==> src/rtl/tap_autorange_ctrl.sv <==
// Auto-ranging sequencer for the front-end tap/gain step: settle, evaluate a window, step down/up.
// Optional build macro FAST_OVER_EN: over-range in SETTLE/EVAL jumps straight to STEP_MIN.
module tap_autorange_ctrl #(
  parameter logic [3:0]  STEP_MAX   = 4'd10,
  parameter logic [3:0]  STEP_MIN   = 4'd5,
  parameter logic [15:0] SETTLE_CYC = 16'd1000,
  parameter logic [15:0] WIN_CYC    = 16'd256
) (
  input  logic        clk,
  input  logic        rest,
  input  logic [31:0] inputCmd,
  input  logic        inputCmdTrigger,
  input  logic        overDec,
  input  logic        underDec,
  output logic [3:0]  tapStep,
  output logic        rangeValid,
  output logic        overRange,
  output logic        rangeChange
);
  typedef enum logic [1:0] {SETTLE, EVAL, MANUAL} state_t;

  localparam logic [3:0] OP_RESTART = 4'd6;
  localparam logic [3:0] OP_MANUAL  = 4'd7;
  localparam logic [3:0] OP_AUTO    = 4'd8;

  // Bit 0 carries overDec, bit 1 carries underDec.
  logic [1:0] asyncIn;
  logic [1:0] syncOut;
  assign asyncIn = {underDec, overDec};

  genvar gi;
  generate
    for (gi = 0; gi < 2; gi++) begin : gSync
      logic meta_reg;
      logic stable_reg;
      always_ff @(posedge clk) begin
        if (rest) begin
          meta_reg   <= 1'b0;
          stable_reg <= 1'b0;
        end else begin
          meta_reg   <= asyncIn[gi];
          stable_reg <= meta_reg;
        end
      end
      assign syncOut[gi] = stable_reg;
    end
  endgenerate

  logic ovS, unS;
  assign ovS = syncOut[0];
  assign unS = syncOut[1];

  state_t      state_reg, state_next;
  logic [15:0] cnt_reg, cnt_next;
  logic [3:0]  tapStep_reg, tapStep_next;
  logic        rangeValid_reg, rangeValid_next;
  logic        overRange_reg, overRange_next;
  logic        rangeChange_reg;
  logic        ovSeen_reg, ovSeen_next;
  logic        unAll_reg, unAll_next;
  logic        trigD_reg;

  logic       cmdPos;
  logic [3:0] opcode, arg, argClamped;
  logic       settleEnd, winEnd, ovAcc, unAcc;
  logic       unusedCmdBits;

  assign cmdPos        = inputCmdTrigger & ~trigD_reg;
  assign opcode        = inputCmd[31:28];
  assign arg           = inputCmd[3:0];
  assign unusedCmdBits = ^inputCmd[27:4];
  assign argClamped    = (arg < STEP_MIN) ? STEP_MIN : ((arg > STEP_MAX) ? STEP_MAX : arg);
  assign settleEnd     = (cnt_reg == SETTLE_CYC - 16'd1);
  assign winEnd        = (cnt_reg == WIN_CYC - 16'd1);
  // Include the current cycle so the window really spans WIN_CYC samples.
  assign ovAcc         = ovSeen_reg | ovS;
  assign unAcc         = unAll_reg & unS;

  always_comb begin
    state_next      = state_reg;
    cnt_next        = cnt_reg + 16'd1;
    tapStep_next    = tapStep_reg;
    rangeValid_next = rangeValid_reg;
    overRange_next  = overRange_reg;
    ovSeen_next     = ovSeen_reg;
    unAll_next      = unAll_reg;
    if (cmdPos && opcode == OP_RESTART) begin
      tapStep_next    = STEP_MAX;
      overRange_next  = 1'b0;
      rangeValid_next = 1'b0;
      state_next      = SETTLE;
      cnt_next        = 16'd0;
    end else if (cmdPos && opcode == OP_MANUAL) begin
      tapStep_next    = argClamped;
      rangeValid_next = 1'b1;
      state_next      = MANUAL;
      cnt_next        = 16'd0;
    end else if (cmdPos && opcode == OP_AUTO) begin
      rangeValid_next = 1'b0;
      state_next      = SETTLE;
      cnt_next        = 16'd0;
`ifdef FAST_OVER_EN
    end else if (ovS && state_reg != MANUAL) begin
      tapStep_next    = STEP_MIN;
      rangeValid_next = 1'b0;
      state_next      = SETTLE;
      cnt_next        = 16'd0;
      if (tapStep_reg == STEP_MIN) overRange_next = 1'b1;
`endif
    end else begin
      case (state_reg)
        SETTLE: begin
          if (settleEnd) begin
            state_next  = EVAL;
            cnt_next    = 16'd0;
            ovSeen_next = 1'b0;
            unAll_next  = 1'b1;
          end
        end
        EVAL: begin
          ovSeen_next = ovAcc;
          unAll_next  = unAcc;
          if (winEnd) begin
            cnt_next    = 16'd0;
            ovSeen_next = 1'b0;
            unAll_next  = 1'b1;
            if (ovAcc && tapStep_reg > STEP_MIN) begin
              tapStep_next    = tapStep_reg - 4'd1;
              rangeValid_next = 1'b0;
              state_next      = SETTLE;
            end else if (ovAcc) begin
              overRange_next  = 1'b1;
              rangeValid_next = 1'b1;
            end else if (unAcc && tapStep_reg < STEP_MAX) begin
              tapStep_next    = tapStep_reg + 4'd1;
              rangeValid_next = 1'b0;
              state_next      = SETTLE;
            end else begin
              rangeValid_next = 1'b1;
            end
          end
        end
        MANUAL: begin
          cnt_next = cnt_reg;
          if (ovS && tapStep_reg == STEP_MIN) overRange_next = 1'b1;
        end
        default: begin
          state_next = SETTLE;
          cnt_next   = 16'd0;
        end
      endcase
    end
  end

  always_ff @(posedge clk) begin
    if (rest) begin
      state_reg       <= SETTLE;
      cnt_reg         <= 16'd0;
      tapStep_reg     <= STEP_MAX;
      rangeValid_reg  <= 1'b0;
      overRange_reg   <= 1'b0;
      rangeChange_reg <= 1'b0;
      ovSeen_reg      <= 1'b0;
      unAll_reg       <= 1'b0;
      trigD_reg       <= 1'b0;
    end else begin
      state_reg       <= state_next;
      cnt_reg         <= cnt_next;
      tapStep_reg     <= tapStep_next;
      rangeValid_reg  <= rangeValid_next;
      overRange_reg   <= overRange_next;
      rangeChange_reg <= (tapStep_next != tapStep_reg);
      ovSeen_reg      <= ovSeen_next;
      unAll_reg       <= unAll_next;
      trigD_reg       <= inputCmdTrigger;
    end
  end

  assign tapStep     = tapStep_reg;
  assign rangeValid  = rangeValid_reg;
  assign overRange   = overRange_reg;
  assign rangeChange = rangeChange_reg;
endmodule
==> config.mk <==
export PLATFORM = ihp-sg13g2
export DESIGN_NAME = tap_autorange_ctrl
export DESIGN_NICKNAME = d
export VERILOG_FILES = /design/src/rtl/tap_autorange_ctrl.sv
export SDC_FILE = /design/constraint.sdc
export NUM_CORES = 1
export LEC_CHECK = 0
export BUFFER_PORTS_ARGS = -buffer_cell sg13g2_buf_4
export CAP_MARGIN = 20
export CORE_ASPECT_RATIO = 1.4
export CORE_MARGIN = 20
export CORE_UTILIZATION = 60
export DETAILED_ROUTE_END_ITERATION = 6
export GPL_ROUTABILITY_DRIVEN = 0
export MAX_ROUTING_LAYER = Metal4
export PLACE_DENSITY = 0.95
export SYNTH_ARGS = -nofsm -noshare
export SYNTH_HDL_FRONTEND = slang
export SYNTH_SLANG_ARGS = --single-unit
==> constraint.sdc <==
create_clock -name clk -period 2.09 [get_ports clk]
set_clock_uncertainty 0.15 [all_clocks]
set_input_delay 0.418 -clock clk [delete_from_list [all_inputs] [get_ports clk]]
set_output_delay 0.418 -clock clk [all_outputs]
set_load 0.02 [all_outputs]
# == Word level (Yosys, flattened, before mapping) ==
# Cells that the tools add are included.
# totals
reg_bits,32
in_bits,37
output_inout_bits,7
elab_cells,107
# classes
addsub,3
magnitude_cmp,4
eq_ne,21
n_mux,39
bitwise_logic,8
n_reduce_logical,18
# op_table
cell,n
$pmux 16 s3,1
$mux 4,10
$mux 16,2
$add 16x1->16 const B,1
$eq 16x10->1 const B,1
$eq 16x8->1 const B,1
$mux 1,15
$reduce_and 5->1,3
$mux 2,7
$eq 4x3->1 const B,3
$ne 2x2->1 const B,5
$ne 5x5->1 const B,2
$ne 3x3->1 const B,3
$ne 4x4->1 const B,2
$reduce_and 7->1,1
$logic_and 1x1->1,6
$pmux 1 s2,3
$pmux 2 s3,1
$reduce_bool 3->1,2
$not 1->1,5
$add 4x1->4 const B,1
$eq 4x4->1 const B,1
$gt 4x3->1 const B,1
$gt 4x4->1 const B,1
other kinds (13),15

# == Longest topological paths before layout ==
# Gate-level depths: netlist of the first run.
# logic_depth
word_depth,11
ltp_mapped,7
ltp_nobuf,6

# == Worst setup path before layout of the first run ==
# No wires, ideal clock.
# synth_timing
path_kind,input -> register
start,input inputCmdTrigger
end,register cnt_reg[0]
setup_ps,124
arrival_time_ps,1176
required_time_ps,1816
path_slack_ps,640
stages,6
path_buffers,2
cell_sequence,nand2b_1 nor4_2 or3_1 buf_1 buf_1 nor2_1
# synth_between
elab_chain_cells,3
elab_cells_between_ends,5
cone_classes,1 x bitwise; 4 x reduce/logical
# synth_lines
element,line_no,source
"start, declared",12,"input logic inputCmdTrigger,"
$and 1x1->1 *,68,assign cmdPos = inputCmdTrigger & ~trigD_reg;
$logic_and 1x1->1 (on tied branches),"87, 93, 98",
$reduce_or 4->1 (no line) *,-,
"end signal, assigned",168,cnt_reg <= cnt_next;
"end, declared",54,"logic [15:0] cnt_reg, cnt_next;"
# Mark *: on every way between the ends. The rest lies on a longest branch, timed or not.
# A chain may end at the register's enable or synchronous reset.

# == Final worst setup path of the first run ==
# layout_timing
start,register cnt_reg[0]
end,register tapStep_reg[3] (netlist: tapStep[3])
# layout_between
elab_chain_cells,6
# layout_lines
element,line_no,source
$eq 16x8->1,74,assign winEnd = (cnt_reg == WIN_CYC - 16'd1);
$mux 4,123,if (winEnd) begin
$mux 4,111,case (state_reg)
$mux 4,98,end else if (cmdPos && opcode == OP_AUTO) begin
$mux 4,93,end else if (cmdPos && opcode == OP_MANUAL) begin
$mux 4,87,if (cmdPos && opcode == OP_RESTART) begin
"end signal, assigned",169,tapStep_reg <= tapStep_next;
"end, declared",55,"logic [3:0] tapStep_reg, tapStep_next;"
# Every way passes these cells.

==> reports/results.ini, run 1 <==
[synth]
synth.area.top_cells=dfrbpq_1 43%, nor2_1 7.4%, nand2_1 4.6%
yosysTopAreaCellShare_pct=43.2
synth_top_cells_by_count=37 x nor2_1, 32 x dfrbpq_1, 23 x nand2_1
synth_most_common_cell=nor2_1
synth_area_leader_cell=dfrbpq_1
yosys_warnings=1
synth_area_um2=3630
ys_seq_area_share_pct=43.2
ys.flop_type=dfrbpq_1
synth.avg_cell_area_um2=14.9
syn_inst=243
yosysUniqueCellTypes=33
ys_seq_elements=32

[global_route]
grt_pass1_wl_mm=10.2
grt_pass1_vias=1729
grtUsageTotal_pct=9.27
grt_max_degree=9
grt_remaining_overflow=0
antenna_found_initial=0

[setup_path]
required_ns=2.04
startpoint_type=flop
worst_ep_arrival_time_ns=1.63
path_max_fanout=6
crit_type=flop to flop
end_kind=flop

[sta]
max_slew_margin_pct=86.1
drv_fanout=0
timing.fmax_ghz=0.596
min_period_ns=1.68
setup_ws_ns=0.412
fin_crit_sh_pct=80.3
tns_ns=0
finalSetupViolations=0
drv_slew=0
rsz0062_at_grt=no
worst-slew-pin-transition_ns=0.350
hold_violations=0

[die]
start_util_pct=63.9
die_w_um=106
fp.coreArea_um2=5680
io_pins=44
die-area_um2=14000
rows=23
die_h_um=132
taps=0

[clock_tree]
numCtsBuffers=9
postCtsSetupRepairBufs=0
cts-htree-levels=3
cts_tree=built
insertion_delay_ns=0.22
cts.repair.resized=0
cts_hold_buf=0
clk_pin_slew_ns=0.04
clk_path_buf_depth=2
cts_root_buf=buf_4
cts_num_sinks=32

[drt]
ant_nets=0
drc=0
dr.pass1.iters=4
wl_per_cell_um=20.2
metal3_length_mm=2.35
wl_metal4_um=377
wl_metal2_mm=3.38
viasPerCell=6.00
drt_iter0_drc=120
top_layer_used=Metal4
vias=1813
routed_wl_mm=6.10

[placed_design]
io_buffer_count=19
dpl_worst_slack_ns=0.345
placed_cell_area_um2=4100
dpl.cell_count=293
dp_hpwl_mm=4.79

[layout]
multiInputGateArea_um2=1920
area_growth_pct=16.6
final_area_um2=4230
layout.cells.non_filler=302
register_area_um2=1570
nFillCells=266
largest_reg_flops=16
fin_nets=341
antenna_cells=0
drive_gt1_share_pct=11.6

[pwr]
peakVddDrop_v=0.00231
power_leakage_nw=110
power.density_nw_per_um2=286

[run_status]
status=finished clean

[flow_run]
max-cap-violations=0

[worst_hold_path]
hold_class=flop to flop

## placed cells by master, fill, tap and decap left out, drive strengths merged, types with 8 or more instances in the layout
| cell type | instances |
|---|---|
| nor3 | 8 |
| or2 | 10 |
| nor2 | 38 |
| nand2b | 10 |
| o21ai | 11 |
| dfrbpq | 32 |
| buf | 36 |
| nor2b | 11 |
| nor4 | 9 |
| a22oi | 8 |
| inv | 8 |
| a21oi | 16 |
| tiehi | 32 |
| nand2 | 23 |
## critical path, stage by stage (launching register included)
cell and delay, ns:
dfrbpq_1 0.23, nand3_1 0.25, or3_2 0.29, nor4_2 0.28, a21oi_1 0.12, a221oi_1 0.13
or2_1 0.10
## worst paths after layout
check / start / to / slack (ns) / cells after the start
worst max-delay path: cnt_reg[0]$_SDFFE_PP0N_ / tapStep[3]$_SDFF_PP1_ / 0.41 / 6
worst min-delay path: gSync[1].meta_reg$_SDFF_PP0_ / gSync[1].stable_reg$_SDFF_PP0_ / 0.11 / 1
worst max register to register: cnt_reg[0]$_SDFFE_PP0N_ / tapStep[3]$_SDFF_PP1_ / 0.41 / 6
worst min register to register: gSync[1].meta_reg$_SDFF_PP0_ / gSync[1].stable_reg$_SDFF_PP0_ / 0.11 / 1
## stage by stage
stage,hold WS [ns],total power [mW],utilization [%]
final,0.109,1.21,74.5
after global routing,0.124,1.26,74.5
after CTS,0.113,1.22,74.5
after detailed placement,0.103,0.923,72.2
after global placement,0.0976,0.921,72.2
after floorplan,0.0959,0.896,-
## area by class of cell
| class | instances | share of cell area (%) |
|---|---|---|
| timing repair buffer | 27 | 7.90 |
| tie | 32 | 5.49 |
| clock buffer | 9 | 3.09 |
| multi-input combinational | 194 | 45.4 |
| inverter | 8 | 1.03 |
| sequential | 32 | 37.1 |
## metal layers
layer | vias up | GRT usage, %
Metal5 | - | -
Metal4 | 0 | 0.0344
Metal3 | 79 | 8.93
Metal2 | 785 | 18.9
Metal1 | 949 | -
## cells by family after synthesis
kind of cell	synth area share (%)
and+or+nand+nor	32.8
AOI/OAI and AO/OA	11.8
DFF	43.2
buffers and inverters	3.65
xor gates and xnor gates	4.80
muxes	3.50
other	0.200
## report_power, final
group / switching [mW] / total [mW] / internal, mW
Combinational: 0.0406 / 0.0739 / 0.0332
Sequential: 0.00600 / 0.842 / 0.836
Clock: 0.137 / 0.295 / 0.157
Total: 0.184 / 1.21 / 1.03
No activity file was read; power rests on OpenSTA's default activity.
==> run 2: changes to the inputs <==
--- a/config.mk
+++ b/config.mk
@@ -9,11 +9,11 @@
 export CAP_MARGIN = 20
 export CORE_ASPECT_RATIO = 1.4
 export CORE_MARGIN = 20
-export CORE_UTILIZATION = 60
+export CORE_UTILIZATION = 56
 export DETAILED_ROUTE_END_ITERATION = 6
 export GPL_ROUTABILITY_DRIVEN = 0
 export MAX_ROUTING_LAYER = Metal4
-export PLACE_DENSITY = 0.95
+export PLACE_DENSITY = 0.94
 export SYNTH_ARGS = -nofsm -noshare
 export SYNTH_HDL_FRONTEND = slang
 export SYNTH_SLANG_ARGS = --single-unit
==> constraint.sdc (replaced) <==
create_clock -name clk -period 1.6 [get_ports clk]
set_clock_uncertainty 0.15 [all_clocks]
set_input_delay 0.32 -clock clk [delete_from_list [all_inputs] [get_ports clk]]
set_output_delay 0.32 -clock clk [all_outputs]
set_load 0.02 [all_outputs]
==> run 2 against run 1 <==
Cell count grew 2.3%. Clock power grew 32%. Largest cell class unchanged. Flip-flop and latch count is the same. Wire length grew 3.3%. Cell area grew 1.2%. Non-clock buffer count grew 7. Die area grew 4.7%. First-iteration DRC count shrank 7.5%. Via count grew 1.9%. Clock-buffer cell count is the same.
==> reports/results.ini, run 2 (synthesis gave the netlist of run 1 again) <==
[drt]
wl_per_cell_um=20.4
metal3_length_mm=2.35
drc=0
drt_iter0_drc=111
wl_metal2_mm=3.48
vias=1848
routed_wl_mm=6.30
viasPerCell=5.98
ant_nets=0
dr.pass1.iters=4
wl_metal4_um=474

[layout]
layout.cells.non_filler=309
fin_util_pct=69.7
nFillCells=314
drive_gt1_share_pct=11.3
most-common-layout-cells=37 x nor2_1, 32 x dfrbpq_1, 32 x tiehi
final_common_cell=nor2_1
largest_reg_flops=16
fin_nets=348
antenna_cells=0
area_growth_pct=18.0

[pwr]
p_sw_share_pct=15.4
p_sw_mw=0.245
power.density_nw_per_um2=371
power_leakage_nw=135
peakVddDrop_v=0.00315
seqPwrFrac_pct=69.3
clock_power_share_pct=24.4
combPwrFrac_pct=6.3
internal_power_mw=1.34

[sta]
rsz0062_at_grt=no
worst-slew-pin-transition_ns=0.288
setup_ws_ns=0.0842
min_period_ns=1.52
hold_violations=0
drv_slew=0
tns_ns=0
fin_crit_sh_pct=94.7
timing.fmax_ghz=0.660
finalSetupViolations=0
max_slew_margin_pct=88.5
whs_ns=0.102
drv_fanout=0

[die]
rows=24
io_pins=44
die_h_um=135
fp.coreArea_um2=6140
die_w_um=108
taps=0
die-area_um2=14600
start_util_pct=59.1

[setup_path]
crit_type=flop to flop
startpoint_type=flop
required_ns=1.55
path_max_fanout=6
worst_ep_arrival_time_ns=1.46
r2r_cells=6
end_kind=flop

[worst_hold_path]
hold_path_depth=2
hold_class=input port to flop

[clock_tree]
postCtsSetupRepairBufs=0
cts.repair.resized=0
cts-htree-levels=3
cts_hold_buf=0
clk_pin_slew_ns=0.04
cts_tree=built
cts_root_buf=buf_4
insertion_delay_ns=0.22
clk_path_buf_depth=2
numCtsBuffers=9
cts_num_sinks=32

[global_route]
grt_max_degree=9
grt_remaining_overflow=0
grt_pass1_vias=1729
grt_pass1_wl_mm=10.2
grtUsageTotal_pct=8.86
antenna_found_initial=0

[placed_design]
dpl_worst_slack_ns=0.0619
dp_hpwl_mm=4.99
dpl.cell_count=300
io_buffer_count=19

[flow_run]
max-cap-violations=0

[run_status]
status=finished clean

run 2: cell types whose count changed in the layout (fill, tap and decap cells not counted):
cell and change:
buf_1 +7
run 2: worst max-delay path: stages (launching register included):
cell,delay (ns)
dfrbpq_1,0.21
nand3_1,0.15
or3_2,0.26
nor4_2,0.27
nand2_1,0.15
xnor2_1,0.12
a21oi_1,0.07
run 2: final timing paths:
| path | slack (ns) | start | end |
|---|---|---|---|
| setup / recovery | 0.08 | cnt_reg[1]$_SDFFE_PP0N_ | tapStep[0]$_SDFF_PP0_ |
| hold / removal | 0.10 | overDec | gSync[0].meta_reg$_SDFF_PP0_ |
| setup reg to reg | 0.08 | cnt_reg[1]$_SDFFE_PP0N_ | tapStep[0]$_SDFF_PP0_ |
| hold reg to reg | 0.11 | gSync[0].meta_reg$_SDFF_PP0_ | gSync[0].stable_reg$_SDFF_PP0_ |
run 2: per-stage QoR:
stage               total power, mW  instance area [um^2]
finish                         1.59                  4280
global route                   1.64                  4280
CTS                            1.60                  4280
detailed placement             1.21                  4150
global placement               1.20                  4150
floorplan                      1.17                  3850
run 2: power groups by stage:
| stage | combinational [mW] | sequential, mW | clock, mW |
|---|---|---|---|
| after floorplan | 0.0605 | 1.11 | 0 |
| after global placement | 0.0941 | 1.11 | 0 |
| after detailed placement | 0.0971 | 1.11 | 0 |
| after CTS | 0.0975 | 1.10 | 0.404 |
| after global routing | 0.110 | 1.10 | 0.431 |
| final | 0.100 | 1.10 | 0.388 |
run 2: area by class of cell:
class | instances | area [um^2] | area share (%)
clock buffers | 9 | 131 | 3.05
multi-input cells | 194 | 1920 | 44.9
repair buffers | 34 | 385 | 8.99
tie cells | 32 | 232 | 5.43
inverters | 8 | 43.5 | 1.02
flip-flops and latches | 32 | 1570 | 36.6
run 2: routing by layer:
layer / vias to the layer above / GRT usage (%) / share of wire, %
Metal3: 97 / 8.09 / 37
Metal5: - / - / 0
Metal2: 780 / 18.4 / 55
Metal4: 0 / 0.379 / 7.5
Metal1: 971 / - / -
==> run 3: changes to the inputs <==
--- a/config.mk
+++ b/config.mk
@@ -9,11 +9,11 @@
 export CAP_MARGIN = 20
 export CORE_ASPECT_RATIO = 1.4
 export CORE_MARGIN = 20
-export CORE_UTILIZATION = 56
+export CORE_UTILIZATION = 50
 export DETAILED_ROUTE_END_ITERATION = 6
 export GPL_ROUTABILITY_DRIVEN = 0
 export MAX_ROUTING_LAYER = Metal4
-export PLACE_DENSITY = 0.94
+export PLACE_DENSITY = 0.89
 export SYNTH_ARGS = -nofsm -noshare
 export SYNTH_HDL_FRONTEND = slang
 export SYNTH_SLANG_ARGS = --single-unit
==> constraint.sdc (replaced) <==
create_clock -name clk -period 1.2 [get_ports clk]
set_clock_uncertainty 0.15 [all_clocks]
set_input_delay 0.24 -clock clk [delete_from_list [all_inputs] [get_ports clk]]
set_output_delay 0.24 -clock clk [all_outputs]
set_load 0.02 [all_outputs]
==> run 3 against run 2 <==
The flow now finishes with violations (setup timing). Cell count grew 27%. Clock power increased by 54%. Sequential share of layout area decreased by 6.4 points. Core utilization is 7.0 points higher. Worst hold slack worse by 0.074 ns. Combinational power increased by 87%. Maximum frequency increased by 5.9%. Global-route usage grew 1.1 points. Cell area grew 21%. Largest power group unchanged.
==> reports/results.ini, run 3 (synthesis gave the netlist of run 1 again) <==
[pwr]
seqPwrFrac_pct=65.0
combPwrFrac_pct=8.3
clock_power_share_pct=26.7
p_sw_mw=0.361
peakVddDrop_v=0.00637
internal_power_mw=1.89
power.total_mw=2.25
power_leakage_nw=133
power.density_nw_per_um2=434
p_sw_share_pct=16.1

[sta]
rsz0062_at_grt=yes
setup_ws_ns=-0.231
drv_slew=0
max_slew_margin_pct=89.6
drv_fanout=0
min_period_ns=1.43
fin_crit_sh_pct=119
finalSetupViolations=23
worst-slew-pin-transition_ns=0.260
hold_violations=0
timing.fmax_ghz=0.699

[placed_design]
dp_hpwl_mm=5.84
dpl_worst_slack_ns=-0.246
io_buffer_count=19

[layout]
drive_gt1_share_pct=23.7
nFillCells=285
area_growth_pct=43.0
largest_reg_flops=16
antenna_cells=0
fin_nets=424
final_common_cell=buf_1
most-common-layout-cells=71 x buf_1, 32 x tiehi, 31 x dfrbpq_1

[run_status]
status=finished with violations
violations=setup timing

[drt]
vias=2176
drc=0
viasPerCell=5.55
wl_per_cell_um=20.8
routed_wl_mm=8.14
dr.pass1.iters=4
ant_nets=0
drt_iter0_drc=163

[clock_tree]
cts-htree-levels=3
insertion_delay_ns=0.22
clk_path_buf_depth=2
numCtsBuffers=9
cts_num_sinks=32
clk_pin_slew_ns=0.04
cts_root_buf=buf_4
cts_tree=built

[global_route]
grtUsageTotal_pct=9.96
grt_remaining_overflow=0
grt_max_degree=9
grt_pass1_vias=2028
grt_pass1_wl_mm=12.4
antenna_found_initial=0

[die]
die_h_um=141
die-area_um2=15800
start_util_pct=53.7
fp.coreArea_um2=6760
io_pins=44
taps=0
die_w_um=112
rows=25

[setup_path]
slowest_delay_ns=0.25
startpoint_type=flop
cp_cell_sequence=or4_1 > nand2b_2 > buf_2 > nor3_2 > mux2_1 > o21ai_1 > nor2b_1
worst_ep_arrival_time_ns=1.38
path_max_fanout=2
required_ns=1.15
crit_type=flop to flop
end_kind=flop
crit_slowest_cell=or4_1

[worst_hold_path]
hold_class=input port to flop

[flow_run]
max-cap-violations=0

-- run 3: cell types whose count changed in the layout (fill, tap and decap cells not counted), moves of 4 or more --
| cell | before | now |
|---|---|---|
| buf_8 | 0 | 4 |
| nor2_1 | 37 | 17 |
| a21oi_2 | 0 | 5 |
| a21oi_1 | 16 | 11 |
| dlygate4sd3_1 | 0 | 4 |
| nor2_2 | 1 | 21 |
| buf_1 | 15 | 71 |
| buf_2 | 0 | 18 |
-- run 3: critical path, delay by kind of cell (launching register included) --
family | cells | cell delay [ns]
buffers and inverters | 1 | 0.10
DFF | 1 | 0.18
AOI/OAI and AO/OA | 1 | 0.09
and+or+nand+nor | 4 | 0.60
muxes | 1 | 0.20
-- run 3: cell type report --
cell class / count / area [um^2] / share of cell area, %
multi-input combinational: 194 / 2080 / 40.1
sequential: 32 / 1570 / 30.3
timing repair buffer: 110 / 1080 / 20.8
tie: 32 / 232 / 4.48
clock buffer: 16 / 181 / 3.50
inverter: 8 / 43.5 / 0.840
-- run 3: final timing paths --
kind         cells after the start                             end  slack (ns)                          from
min reg2reg                      1  gSync[0].stable_reg$_SDFF_PP0_        0.11  gSync[0].meta_reg$_SDFF_PP0_
min                              2  gSync[1].stable_reg$_SDFF_PP0_        0.03                          rest
max reg2reg                      7         rangeValid$_SDFFE_PP0P_       -0.23      cnt_reg[15]$_SDFFE_PP0N_
max                              7         rangeValid$_SDFFE_PP0P_       -0.23      cnt_reg[15]$_SDFFE_PP0N_
-- run 3: routing by layer --
layer / wire length (um) / up-vias / GRT usage [%]
Metal4: 628 / 0 / 0.338
Metal5: 0 / - / -
Metal3: 2700 / 119 / 8.34
Metal2: 4810 / 934 / 21.7
Metal1: - / 1123 / -
-- run 3: timing repair --
action	4_1_cts	5_1_grt
pin swaps	18	15
hold buffers	0	4
endpoints found under the hold margin	0	2
setup endpoints to repair	27	28
resized for setup	25	17
setup buffers	11	4
-- run 3: metrics by stage --
stage | area [um^2] | util [%] | TNS [ns] | cells | hold slack [ns]
after floorplan | 3920 | - | -1.39 | 274 | 0.0959
after global routing | 5190 | 76.7 | -4.91 | 392 | 0.00134
after global placement | 4660 | 68.9 | -3.76 | 360 | 0.0981
final | 5190 | 76.7 | -3.24 | 392 | 0.0275
after CTS | 5040 | 74.6 | -3.18 | 386 | 0.00965
after detailed placement | 4660 | 68.9 | -5.12 | 360 | 0.102
-- run 3: power groups by stage --
stage               sequential, mW  combinational (mW)  clock (mW)
floorplan                     1.48              0.0895           0
global placement              1.48               0.151           0
detailed placement            1.48               0.157           0
CTS                           1.46               0.166       0.616
global route                  1.46               0.202       0.662
finish                        1.46               0.187       0.599
